The PDK used here is IHP SG13G2 with a modified .lib file: the timing, capacitance and power values were changed, while the .lef, .gds and wire RC files are unchanged. All results below are for the modified .lib, and differ from what the original PDK gives.

==> src/rtl/switch_top_transpose.sv <==
// switch_top_transpose: pipelined N x N matrix transpose / pass-through over a log2(N)-stage block-swap network
// Ports: clk, rst (sync, active-high), ctrl (1 = transpose, 0 = pass-through, travels with its matrix),
//        input_matrix[row][col] in, output_matrix[row][col] out.
// Build option: SWITCH_TOP_OUT_REG_EN adds an output register (latency L+2, else L+1; L = log2(ROWS)).
module switch_top_transpose #(
    parameter int DATA_W = 8,
    parameter int ROWS   = 4,
    parameter int COLS   = 4
) (
    input  logic              clk,
    input  logic              rst,
    input  logic              ctrl,
    input  logic [DATA_W-1:0] input_matrix  [0:ROWS-1][0:COLS-1],
    output logic [DATA_W-1:0] output_matrix [0:ROWS-1][0:COLS-1]
);
    localparam int L = $clog2(ROWS);

    if (COLS != ROWS) begin : g_chk_cols
        $error("switch_top_transpose: COLS must equal ROWS");
    end
    if (ROWS < 2 || (1 << L) != ROWS) begin : g_chk_rows
        $error("switch_top_transpose: ROWS must be a power of two and at least 2");
    end

    logic [DATA_W-1:0] input_elements  [0:ROWS-1][0:COLS-1];
    logic [DATA_W-1:0] output_elements [0:ROWS-1][0:COLS-1];
    logic [DATA_W-1:0] prev    [1:L][0:ROWS-1][0:COLS-1];
    logic [DATA_W-1:0] stage_d [1:L][0:ROWS-1][0:COLS-1];
    logic [DATA_W-1:0] stage_q [1:L][0:ROWS-1][0:COLS-1];
    logic [L-1:0]      ctrl_d, ctrl_q;

    // ctrl_q[k-1] is the mode of the matrix currently entering stage k
    always_comb begin
        ctrl_d    = ctrl_q << 1;
        ctrl_d[0] = ctrl;
    end

    // Stage k swaps elements whose row and column differ in the bit of weight B,
    // moving (i,j) to (i^B, j^B); all other elements hold position.
    for (genvar k = 1; k <= L; k++) begin : g_stg
        localparam int B = 1 << (L - k);
        for (genvar i = 0; i < ROWS; i++) begin : g_row
            for (genvar j = 0; j < COLS; j++) begin : g_col
                localparam bit SW = ((i ^ j) & B) != 0;
                if (k == 1) begin : g_first
                    assign prev[k][i][j] = input_elements[i][j];
                end else begin : g_next
                    assign prev[k][i][j] = stage_q[k-1][i][j];
                end
                assign stage_d[k][i][j] = (SW && ctrl_q[k-1]) ? prev[k][i ^ B][j ^ B] : prev[k][i][j];
            end
        end
    end

    always_ff @(posedge clk) begin
        ctrl_q <= rst ? '0 : ctrl_d;
        for (int i = 0; i < ROWS; i++) begin
            for (int j = 0; j < COLS; j++) begin
                input_elements[i][j] <= rst ? '0 : input_matrix[i][j];
                for (int k = 1; k <= L; k++) begin
                    stage_q[k][i][j] <= rst ? '0 : stage_d[k][i][j];
                end
            end
        end
    end

`ifdef SWITCH_TOP_OUT_REG_EN
    always_ff @(posedge clk) begin
        for (int i = 0; i < ROWS; i++) begin
            for (int j = 0; j < COLS; j++) begin
                output_elements[i][j] <= rst ? '0 : stage_q[L][i][j];
            end
        end
    end
`else
    always_comb begin
        for (int i = 0; i < ROWS; i++) begin
            for (int j = 0; j < COLS; j++) begin
                output_elements[i][j] = stage_q[L][i][j];
            end
        end
    end
`endif

    always_comb begin
        for (int i = 0; i < ROWS; i++) begin
            for (int j = 0; j < COLS; j++) begin
                output_matrix[i][j] = output_elements[i][j];
            end
        end
    end
endmodule

==> config.mk <==
export PLATFORM = ihp-sg13g2
export DESIGN_NAME = switch_top_transpose
export DESIGN_NICKNAME = d
export VERILOG_FILES = /design/src/rtl/switch_top_transpose.sv
export SDC_FILE = /design/constraint.sdc
export NUM_CORES = 1
export LEC_CHECK = 0
export ABC_AREA = 1
export BUFFER_PORTS_ARGS = -buffer_cell sg13g2_buf_2
export CAP_MARGIN = 10
export CORE_ASPECT_RATIO = 0.9
export CORE_UTILIZATION = 40
export CTS_CLUSTER_DIAMETER = 100
export DETAILED_ROUTE_END_ITERATION = 8
export GPL_ROUTABILITY_DRIVEN = 0
export HOLD_SLACK_MARGIN = 0.03
export LIB_FILES = /design/modified/sg13g2_stdcell_typ_1p20V_25C.lib
export PLACE_DENSITY_LB_ADDON = 0.3
export SYNTH_ARGS = -nofsm -noshare
export SYNTH_HDL_FRONTEND = slang
export SYNTH_SLANG_ARGS = --single-unit
==> constraint.sdc <==
create_clock -name clk -period 0.8 [get_ports clk]
set_input_delay 0 -clock clk [delete_from_list [all_inputs] [get_ports clk]]
set_output_delay 0 -clock clk [all_outputs]
set_load 0.01 [all_outputs]
==> ihp-sg13g2_excerpts/config.mk <==
# Excerpt of ihp-sg13g2/config.mk
# The design's config.mk overrides what is set with ?=.
export DONT_USE_CELLS += \
sg13g2_lgcp_1 \
sg13g2_sighold \
sg13g2_slgcp_1 \
sg13g2_dfrbp_2
export MIN_ROUTING_LAYER    ?= Metal2
export MAX_ROUTING_LAYER    ?= Metal5
==> ihp-sg13g2_excerpts/tech.lef <==
# Excerpt of ihp-sg13g2/lef/sg13g2_tech.lef
LAYER Metal2
  TYPE ROUTING ;
  DIRECTION VERTICAL ;
  PITCH 0.48 ;
  WIDTH 0.20 ;
END Metal2
LAYER Metal3
  TYPE ROUTING ;
  DIRECTION HORIZONTAL ;
  PITCH 0.42 ;
  WIDTH 0.20 ;
END Metal3
LAYER Metal4
  TYPE ROUTING ;
  DIRECTION VERTICAL ;
  PITCH 0.48 ;
  WIDTH 0.20 ;
END Metal4
LAYER Metal5
  TYPE ROUTING ;
  DIRECTION HORIZONTAL ;
  PITCH 0.42 ;
  WIDTH 0.20 ;
END Metal5
# Excerpt of ihp-sg13g2/lef/sg13g2_stdcell.lef
SITE CoreSite
  CLASS CORE ;
  SIZE 0.48 BY 3.78 ;
END CoreSite
==> ihp-sg13g2_excerpts/setRC.tcl <==
# Excerpt of ihp-sg13g2/setRC.tcl
# Resistance in kohm and capacitance in pF, per um of wire. Final timing uses extracted values instead.
set_layer_rc -layer Metal2 -resistance 2.53519E-03 -capacitance 1.69121E-04
set_layer_rc -layer Metal3 -resistance 1.54329E-03 -capacitance 1.82832E-04
set_layer_rc -layer Metal4 -resistance 6.31424E-04 -capacitance 1.66454E-04
set_layer_rc -layer Metal5 -resistance 6.84051E-04 -capacitance 8.57431E-05
set_wire_rc -signal -resistance 2.07259E-03 -capacitance 1.73072E-04
set_wire_rc -clock -resistance 2.48603E-03 -capacitance 1.44812E-04
==> ihp-sg13g2_excerpts/modified/cells.lib <==
/* modified .lib (not the original values) */
/* Excerpt of the modified library that the flow read. It holds, for a selection of cell families,
   the type with the most instances after synthesis. Some cells of the worst setup path after layout
   are included. Delay tables are given for some arcs of that path, cut to the rows and columns near
   its slews and loads. Further tables are examples, with their first few index points only. Other
   cells, attributes and tables are omitted. */
/* /design/modified/sg13g2_stdcell_typ_1p20V_25C.lib (modified) */
library (sg13g2_stdcell_typ_1p20V_25C) {
  delay_model : table_lookup;
  capacitive_load_unit (1,pf);
  leakage_power_unit : "1pW";
  time_unit : "1ns";
  voltage_unit : "1V";
  input_threshold_pct_fall : 50;
  input_threshold_pct_rise : 50;
  nom_voltage : 1.2;
  output_threshold_pct_fall : 50;
  output_threshold_pct_rise : 50;
  slew_lower_threshold_pct_fall : 20;
  slew_lower_threshold_pct_rise : 20;
  slew_upper_threshold_pct_fall : 80;
  slew_upper_threshold_pct_rise : 80;
  power_lut_template (POWER_7x7ds1) {
    variable_1 : input_transition_time;
    variable_2 : total_output_net_capacitance;
  }
  lu_table_template (TIMING_DELAY_7x7ds1) {
    variable_1 : input_net_transition;
    variable_2 : total_output_net_capacitance;
  }
  power_lut_template (passive_POWER_7x1ds1) {
    variable_1 : input_transition_time;
  }
  cell (sg13g2_buf_1) {
    area : 7.2576;
    pin (X) {
      direction : "output";
      function : "A";
      timing () {
        related_pin : "A";
        timing_sense : positive_unate;
        timing_type : combinational;
        cell_rise (TIMING_DELAY_7x7ds1) {
          index_1 ("0.0186, 0.0966");
          index_2 ("0.039, 0.0648, 0.108");
          values ( \
            "0.135057, 0.196196, 0.298324", \
            "0.163944, 0.224986, 0.32727" \
          );
        }
      }
    }
    pin (A) {
      direction : "input";
      capacitance : 0.00194652;
      rise_capacitance : 0.00197175;
      fall_capacitance : 0.00192128;
    }
  }
  cell (sg13g2_buf_2) {
    area : 9.072;
    pin (X) {
      direction : "output";
      function : "A";
      timing () {
        related_pin : "A";
        timing_sense : positive_unate;
        timing_type : combinational;
        cell_rise (TIMING_DELAY_7x7ds1) {
          index_1 ("0.0966, 0.174");
          index_2 ("0.0468, 0.078, 0.1296");
          values ( \
            "0.140015, 0.177174, 0.23829", \
            "0.161865, 0.199081, 0.260273" \
          );
        }
      }
    }
    pin (A) {
      direction : "input";
      capacitance : 0.00225256;
      rise_capacitance : 0.00229018;
      fall_capacitance : 0.00221495;
    }
  }
  cell (sg13g2_buf_8) {
    area : 23.5872;
    cell_leakage_power : 630.348;
    pin (X) {
      direction : "output";
      function : "A";
      internal_power () {
        related_pin : "A";
        rise_power (POWER_7x7ds1) {
          index_1 ("0.0186, 0.0966");
          index_2 ("0.001, 0.1872, 0.312");
          values ( \
            "0.0520375, 0.0579889, 0.05829", \
            "0.0510124, 0.0551306, 0.0565545" \
          );
        }
      }
    }
    pin (A) {
      direction : "input";
      capacitance : 0.00736657;
      rise_capacitance : 0.00748961;
      fall_capacitance : 0.00724354;
    }
  }
  cell (sg13g2_dfrbpq_1) {
    area : 48.9888;
    cell_leakage_power : 326.73;
    pin (Q) {
      direction : "output";
      function : "IQ";
      timing () {
        related_pin : "CLK";
        timing_sense : non_unate;
        timing_type : rising_edge;
        cell_rise (TIMING_DELAY_7x7ds1) {
          index_1 ("0.0186, 0.0966, 0.174");
          index_2 ("0.039, 0.0648");
          values ( \
            "0.193357, 0.245822", \
            "0.221288, 0.273492", \
            "0.23993, 0.292126" \
          );
        }
      }
    }
    pin (CLK) {
      direction : "input";
      capacitance : 0.00243732;
      rise_capacitance : 0.00261303;
      fall_capacitance : 0.00223232;
      internal_power () {
        rise_power (passive_POWER_7x1ds1) {
          index_1 ("0.0186, 0.0966");
          values ( \
            "0.0124829, 0.0120464" \
          );
        }
      }
    }
    pin (D) {
      direction : "input";
      capacitance : 0.00124927;
      rise_capacitance : 0.00124039;
      fall_capacitance : 0.00125815;
    }
    pin (RESET_B) {
      direction : "input";
      capacitance : 0.00447626;
      rise_capacitance : 0.004485;
      fall_capacitance : 0.00446897;
    }
    ff (IQ,IQN) {
      clear : "RESET_B'";
      clocked_on : "CLK";
      next_state : "D";
    }
  }
  cell (sg13g2_inv_16) {
    area : 34.4736;
    cell_leakage_power : 705.285;
    pin (Y) {
      direction : "output";
      function : "!(A)";
      timing () {
        related_pin : "A";
        timing_sense : negative_unate;
        timing_type : combinational;
        cell_rise (TIMING_DELAY_7x7ds1) {
          index_1 ("0.0186, 0.0966, 0.174");
          index_2 ("0.001, 0.3744, 0.624");
          values ( \
            "0.0224349, 0.10431, 0.155753", \
            "0.0393904, 0.154062, 0.207396", \
            "0.0476093, 0.193626, 0.253344" \
          );
        }
      }
    }
    pin (A) {
      direction : "input";
      capacitance : 0.0409282;
      rise_capacitance : 0.0416556;
      fall_capacitance : 0.0402006;
    }
  }
  cell (sg13g2_nor2_2) {
    area : 10.8864;
    pin (Y) {
      direction : "output";
      function : "!(A+B)";
      timing () {
        related_pin : "A";
        timing_sense : negative_unate;
        timing_type : combinational;
        cell_fall (TIMING_DELAY_7x7ds1) {
          index_1 ("0.0966, 0.174, 0.3294");
          index_2 ("0.001, 0.0234");
          values ( \
            "0.033734, 0.0634565", \
            "0.0435313, 0.0826537", \
            "0.0566798, 0.110771" \
          );
        }
      }
    }
    pin (A) {
      direction : "input";
      capacitance : 0.00580332;
      rise_capacitance : 0.0057576;
      fall_capacitance : 0.00584904;
    }
    pin (B) {
      direction : "input";
      capacitance : 0.00560432;
      rise_capacitance : 0.00575112;
      fall_capacitance : 0.00545751;
    }
  }
  cell (sg13g2_nor2b_1) {
    area : 9.072;
    cell_leakage_power : 130.258;
    pin (Y) {
      direction : "output";
      function : "!(A+!B_N)";
      internal_power () {
        related_pin : "B_N";
        rise_power (POWER_7x7ds1) {
          index_1 ("0.0186, 0.0966, 0.174");
          index_2 ("0.001, 0.0234");
          values ( \
            "0.0059812, 0.00621048", \
            "0.00584463, 0.00613811", \
            "0.00579891, 0.00606847" \
          );
        }
      }
    }
    pin (A) {
      direction : "input";
      capacitance : 0.00292348;
      rise_capacitance : 0.00299738;
      fall_capacitance : 0.00284958;
    }
    pin (B_N) {
      direction : "input";
      capacitance : 0.00226593;
      rise_capacitance : 0.00229613;
      fall_capacitance : 0.00223574;
    }
  }
  cell (sg13g2_nor3_2) {
    area : 16.3296;
    pin (Y) {
      direction : "output";
      function : "!(A+B+C)";
      timing () {
        related_pin : "B";
        timing_sense : negative_unate;
        timing_type : combinational;
        cell_rise (TIMING_DELAY_7x7ds1) {
          index_1 ("0.0186, 0.0966");
          index_2 ("0.001, 0.0468, 0.078");
          values ( \
            "0.0446413, 0.185883, 0.280585", \
            "0.0615781, 0.205957, 0.301033" \
          );
        }
      }
    }
    pin (A) {
      direction : "input";
      capacitance : 0.00575969;
      rise_capacitance : 0.00569391;
      fall_capacitance : 0.00582547;
    }
    pin (B) {
      direction : "input";
      capacitance : 0.0057518;
      rise_capacitance : 0.00575015;
      fall_capacitance : 0.00575344;
    }
    pin (C) {
      direction : "input";
      capacitance : 0.00557185;
      rise_capacitance : 0.00574315;
      fall_capacitance : 0.00540054;
    }
  }
  cell (sg13g2_tiehi) {
    area : 7.2576;
    cell_leakage_power : 60.9694;
    pin (L_HI) {
      direction : "output";
      function : "1";
    }
  }
}
# results with the modified .lib
# Word-level counts from Yosys, hierarchy flattened
# Memories as Yosys holds them, arrays and structs flattened.
# Cells that the tools add are included.
# Widths: inputs -> output; s select.
dict set report word_totals {
  word_cells 67
  ram_bits 384
  memories 2
  reg_bits 2
  output_inout_bits 128
  inputBits 131
}
# name words width read_ports rd_clocked_by_memory_dff write_ports line_no
set memory_table {}
lappend memory_table {stage_q 2 128 2 0 2 29} ;# logic [DATA_W-1:0] stage_q [1:L][0:ROWS-1][0:COLS-1];
lappend memory_table {input_elements 4 32 4 0 4 25} ;# logic [DATA_W-1:0] input_elements [0:ROWS-1][0:COLS-1];
dict set report classes {
  muxes 64
}
# operator count
set ops {}
lappend ops {{$mux 8} 64}

# Depth between registers and ports, before layout
dict set report logic_depth {
  depth_word 2
  depth_mapped 5
  mapped_depth_nobuf 3
}

# Least setup slack after synthesis
# OpenSTA, ideal clock, no wires.
dict set report synth_timing {
  path_type {reg-to-reg}
  from {register ctrl_q[1]}
  to {memory stage_q[2][118] (netlist bit)}
  arrival_ns 0.404
  slack_ns 0.309
  n_path_buf 3
  t_required_ns 0.713
  stages_incl_launch_ff 6
  setup_ns 0.087
  period_less_slack_ns 0.491
  cell_sequence {dfrbpq_1 buf_16 buf_16 buf_16 nor2_2 nor3_2}
}
# item line_no
set synth_lines {}
lappend synth_lines {{start, declared} 30} ;# logic [L-1:0] ctrl_d, ctrl_q;
lappend synth_lines {{start signal, assigned} 56} ;# ctrl_q <= rst ? '0 : ctrl_d;
lappend synth_lines {{end, declared} 29}

# Use of the excerpt's cells after synthesis
# cell_type count total_area_um2
set synth_cell_usage {}
lappend synth_cell_usage {dfrbpq_1 386 18909.7}
lappend synth_cell_usage {nor2b_1 207 1877.9}
lappend synth_cell_usage {nor3_2 109 1779.9}
lappend synth_cell_usage {nor2_2 79 860.0}
lappend synth_cell_usage {buf_8 39 919.9}
lappend synth_cell_usage {inv_16 1 34.5}
lappend synth_cell_usage {buf_2 1 9.1}
lappend synth_cell_usage {tiehi 1 7.3}
lappend synth_cell_usage {{other types (6)} 279 3207.9}
lappend synth_cell_usage {{all cells} 1102 27606.1}

# Cell delays on the worst setup path of the routed design
# Extracted parasitics: loads include the wires, and delays are computed at the effective capacitance, not at the whole load.
dict set report layout_launch {
  path_type {reg-to-reg}
  launch_clock_arrival_ns 0.2564
}
# cell_type arc edge_in_out wire_delay_in_ns input_transition_ns fanout output_load_pF arc_delay_ns
set layout_arcs {}
lappend layout_arcs {dfrbpq_1 {CLK to Q} {rise to rise} 0.0000 0.0205 3 0.0492 0.2146}
lappend layout_arcs {buf_2 {A to X} {rise to rise} 0.0001 0.1488 8 0.0512 0.1594}
lappend layout_arcs {buf_1 {A to X} {rise to rise} 0.0005 0.0950 6 0.0414 0.1686}
lappend layout_arcs {nor2_2 {A to Y} {rise to fall} 0.0006 0.1476 1 0.0066 0.0492}
lappend layout_arcs {nor3_2 {B to Y} {fall to rise} 0.0000 0.0306 1 0.0040 0.0565}
dict set report layout_path_end {
  arrival_ns 0.9060
  t_required_ns 0.9668
  slack_ns 0.0608
}

# results with the modified .lib
==> summary by stage <==
Pwr
The analysis attributes to cell leakage a power of approximately 2.2 uW. The worst-case IR drop observed on VDD is roughly 19 mV. The total power draw is 54500 uW. The power density over the cells is 1480 nW/um^2.

Clock tree
The later pin in the worst-skew pair is clocked with a latency of 260 ps. The number of clock sinks is 386. The clock slew at the register clock pins of the worst setup and hold paths is 20 ps. The cell at the root of the clock tree is sg13g2_buf_8. The TritonCTS buffer count is 58. The setup fix buffers added after clock tree synthesis is 0.

The maximum buffer depth of the clock tree is 3. In this run the number of H-tree levels came out at 3. TritonCTS built the clock tree.

Die
During tapcell insertion the tool placed 0 well taps. The core area is between 60000 and 70000 sq um. Measured along the x axis, the die boundary spans about 310 um. The vertical die dimension is ~280 um. The initial core utilization is 0.406. The die area is between 80000 and 90000 sq um. The number of rows created at floorplan is 65. The I/O pin count is between 200 and 300.

Setup path
The reg-to-reg setup timing slack is ~61 ps. The endpoint of the worst-slack reg-to-reg timing path is stage_q[2][116]. The launching point of the worst reg2reg path is ctrl_q[1].

The endpoint arrival time on the critical path is slightly above 900 ps. In this run the worst path has a maximum fanout of 8. The sort of element at the start of the critical path is a flip-flop. The path type of the worst setup path is reg -> reg. The worst setup path is captured at a flip-flop. Measured in cells, the most critical reg-to-reg path has a length of 4. Data on the critical path is required at its endpoint by a little under 1000 ps.

Detailed routing
The via count is just under 9000. The wire length per cell after detailed routing is 22.3 um. For this block, the routed nets add up to between 40000 and 50000 um of wire. The DRC violation count after routing is 0. For this run, the detailed router's first-pass iteration total came to 4.

The detail route stage leaves a number of antenna-violating nets equal to 0. The iteration-0 DRC count of the detailed router is 270. The number of vias per cell is between 4 and 5.

Placement
During placement, the flow inserted port buffers numbering about 260. The post-detailed-placement half-perimeter wirelength is 34000 um.

Timing
Timing would allow up to around 1.4 GHz. The max-fanout violation count is 0. Setup repair after global routing left no endpoint under its margin. The total of endpoints with negative setup slack in the final report is 0. Counting I/O delays and the setup requirement, the final critical path takes roughly 740 ps.

The final setup TNS is 0 ps. The remaining max-slew budget at the tightest pin is 0.921. The post-route clock period utilization is 0.924. The post-route clock skew is between 5 and 6 ps. The total count of hold-check failures in the final report is 0. The number of max-slew violations in the final report came to 0. The actual slew at the worst max-slew pin is ~200 ps.

Run status
The run finished with clean final reports.

Run
The count of max-cap constraint violations is 0.

Finish
The antenna diode count is 0. The net count of the finished layout is around 2100. The area growth from synthesis to layout is 33.1%.

In the layout the commonest cells are 386 x sg13g2_dfrbpq_1, 386 x sg13g2_tiehi, 296 x sg13g2_buf_2, 207 x sg13g2_nor2b_1, 178 x sg13g2_nor2_1. Of the cells placed in the final design, the portion with a size suffix greater than 1 is 0.300.

Hold path
The hold path startpoint is input_matrix[65]. The worst hold path stage count is 3. For hold timing, the worst endpoint is input_elements[1][1]. The type of the worst min-delay path is in -> reg.

Global routing
The total overflow left after global routing is 0. The first global-routing pass estimated between 60000 and 70000 um of wire. The initial antenna violation count is 0.

The largest net degree at the start of global routing is 9. The via count of the first global-routing pass came to just under 10000. The global router's overall resource usage is 0.0656.

Synth
The number of distinct library cell variants in the gate-level netlist after synthesis is 14. For this run, the register share of the synthesized area comes to 0.685. Synthesis inferred approximately 390 register bits. Averaged over all synthesized cells, the footprint is between 20 and 30 sq um. The mapped cell area is 27600 sq um. For this run, the number of Yosys warnings is 1.

The cell count after synthesis is 1102.
[where the power goes]
part / switching [uW] / internal, uW / total (uW)
registers: 226 / 30700 / 30900
logic: 1080 / 1810 / 2880
clock network: 5020 / 15700 / 20700
total: 6320 / 48200 / 54500
[worst max-delay path: stages, from the launching register on]
cell and delay [ps]:
sg13g2_dfrbpq_1 210, sg13g2_buf_2 160, sg13g2_buf_1 170, sg13g2_nor2_2 50
sg13g2_nor3_2 60
[routing by layer]
metal   global-route usage  up-vias  wire (um)
Metal1                   -     5212          -
Metal2               0.166     3708      25900
Metal3               0.102       27      18800
Metal4                   0        2        130
Metal5                   0        -          7
[per-stage QoR]
stage / cells / util / area [sq um] / setup WS [ps] / hold WS (ps)
after floorplan: 1487 / - / 30400 / 309 / 61.1
after global routing: 2007 / 0.541 / 36800 / 5.49 / 112
after global placement: 1805 / 0.467 / 31700 / 57.2 / 114
after CTS: 2007 / 0.541 / 36700 / 11.2 / 125
final: 2007 / 0.541 / 36800 / 60.8 / 166
after detailed placement: 1805 / 0.467 / 31700 / 36.4 / 114
[worst max path at each step]
stage / start / end / slack [ps]
2_1_floorplan: ctrl_q[1] / stage_q[2][118] / 310
3_3_place_gp: ctrl_q[0] / stage_q[1][24] / 60
3_5_place_dp: ctrl_q[1] / stage_q[2][115] / 40
4_1_cts: ctrl_q[1] / stage_q[2][115] / 10
5_1_grt: ctrl_q[1] / stage_q[2][95] / 5
6_report: ctrl_q[1] / stage_q[2][116] / 60
[flip-flops by register name, summed over array words and instances (netlist names)]
| signal | flops |
|---|---|
| ctrl_q | 2 |
| stage_q | 256 |
| input_elements | 128 |
[final cells by class]
| type | count | area [sq um] |
|---|---|---|
| fillers | 3542 | 31200 |
| flip-flops and latches | 386 | 18900 |
| multi-input cells | 642 | 6620 |
| repair buffers | 525 | 5580 |
| tie cells | 386 | 2800 |
| clock buffers | 66 | 2800 |
| inverters | 2 | 45.4 |
[cell usage after synthesis]
library cell	n	area share
sg13g2_buf_16	21	0.035
sg13g2_nor2_1	178	0.047
sg13g2_inv_4	1	0.00039
sg13g2_nor3_1	19	0.0062
sg13g2_buf_8	39	0.033
sg13g2_dfrbpq_1	386	0.68
sg13g2_inv_16	1	0.0012
sg13g2_tiehi	1	0.00026
sg13g2_buf_2	1	0.00033
sg13g2_nor2b_1	207	0.068
sg13g2_buf_4	10	0.0053
sg13g2_nor2b_2	50	0.023
sg13g2_nor2_2	79	0.031
sg13g2_nor3_2	109	0.064
[cell families (layout without fill, tap and decap cells)]
group                  Yosys count  after routing  share of synthesized area
other                            1            386                   0.000263
DFF                            386            386                      0.685
buffers and inverters           73            593                     0.0751
and+or+nand+nor                642            642                      0.240
[what timing repair did]
action / CTS / global route
hold buffers: 136 / 0
endpoints found under the setup margin: 0 / 13
hold endpoints to repair: 133 / 0
gates resized for setup: 0 / 5
Note: power is estimated with default switching activity, not from simulation.
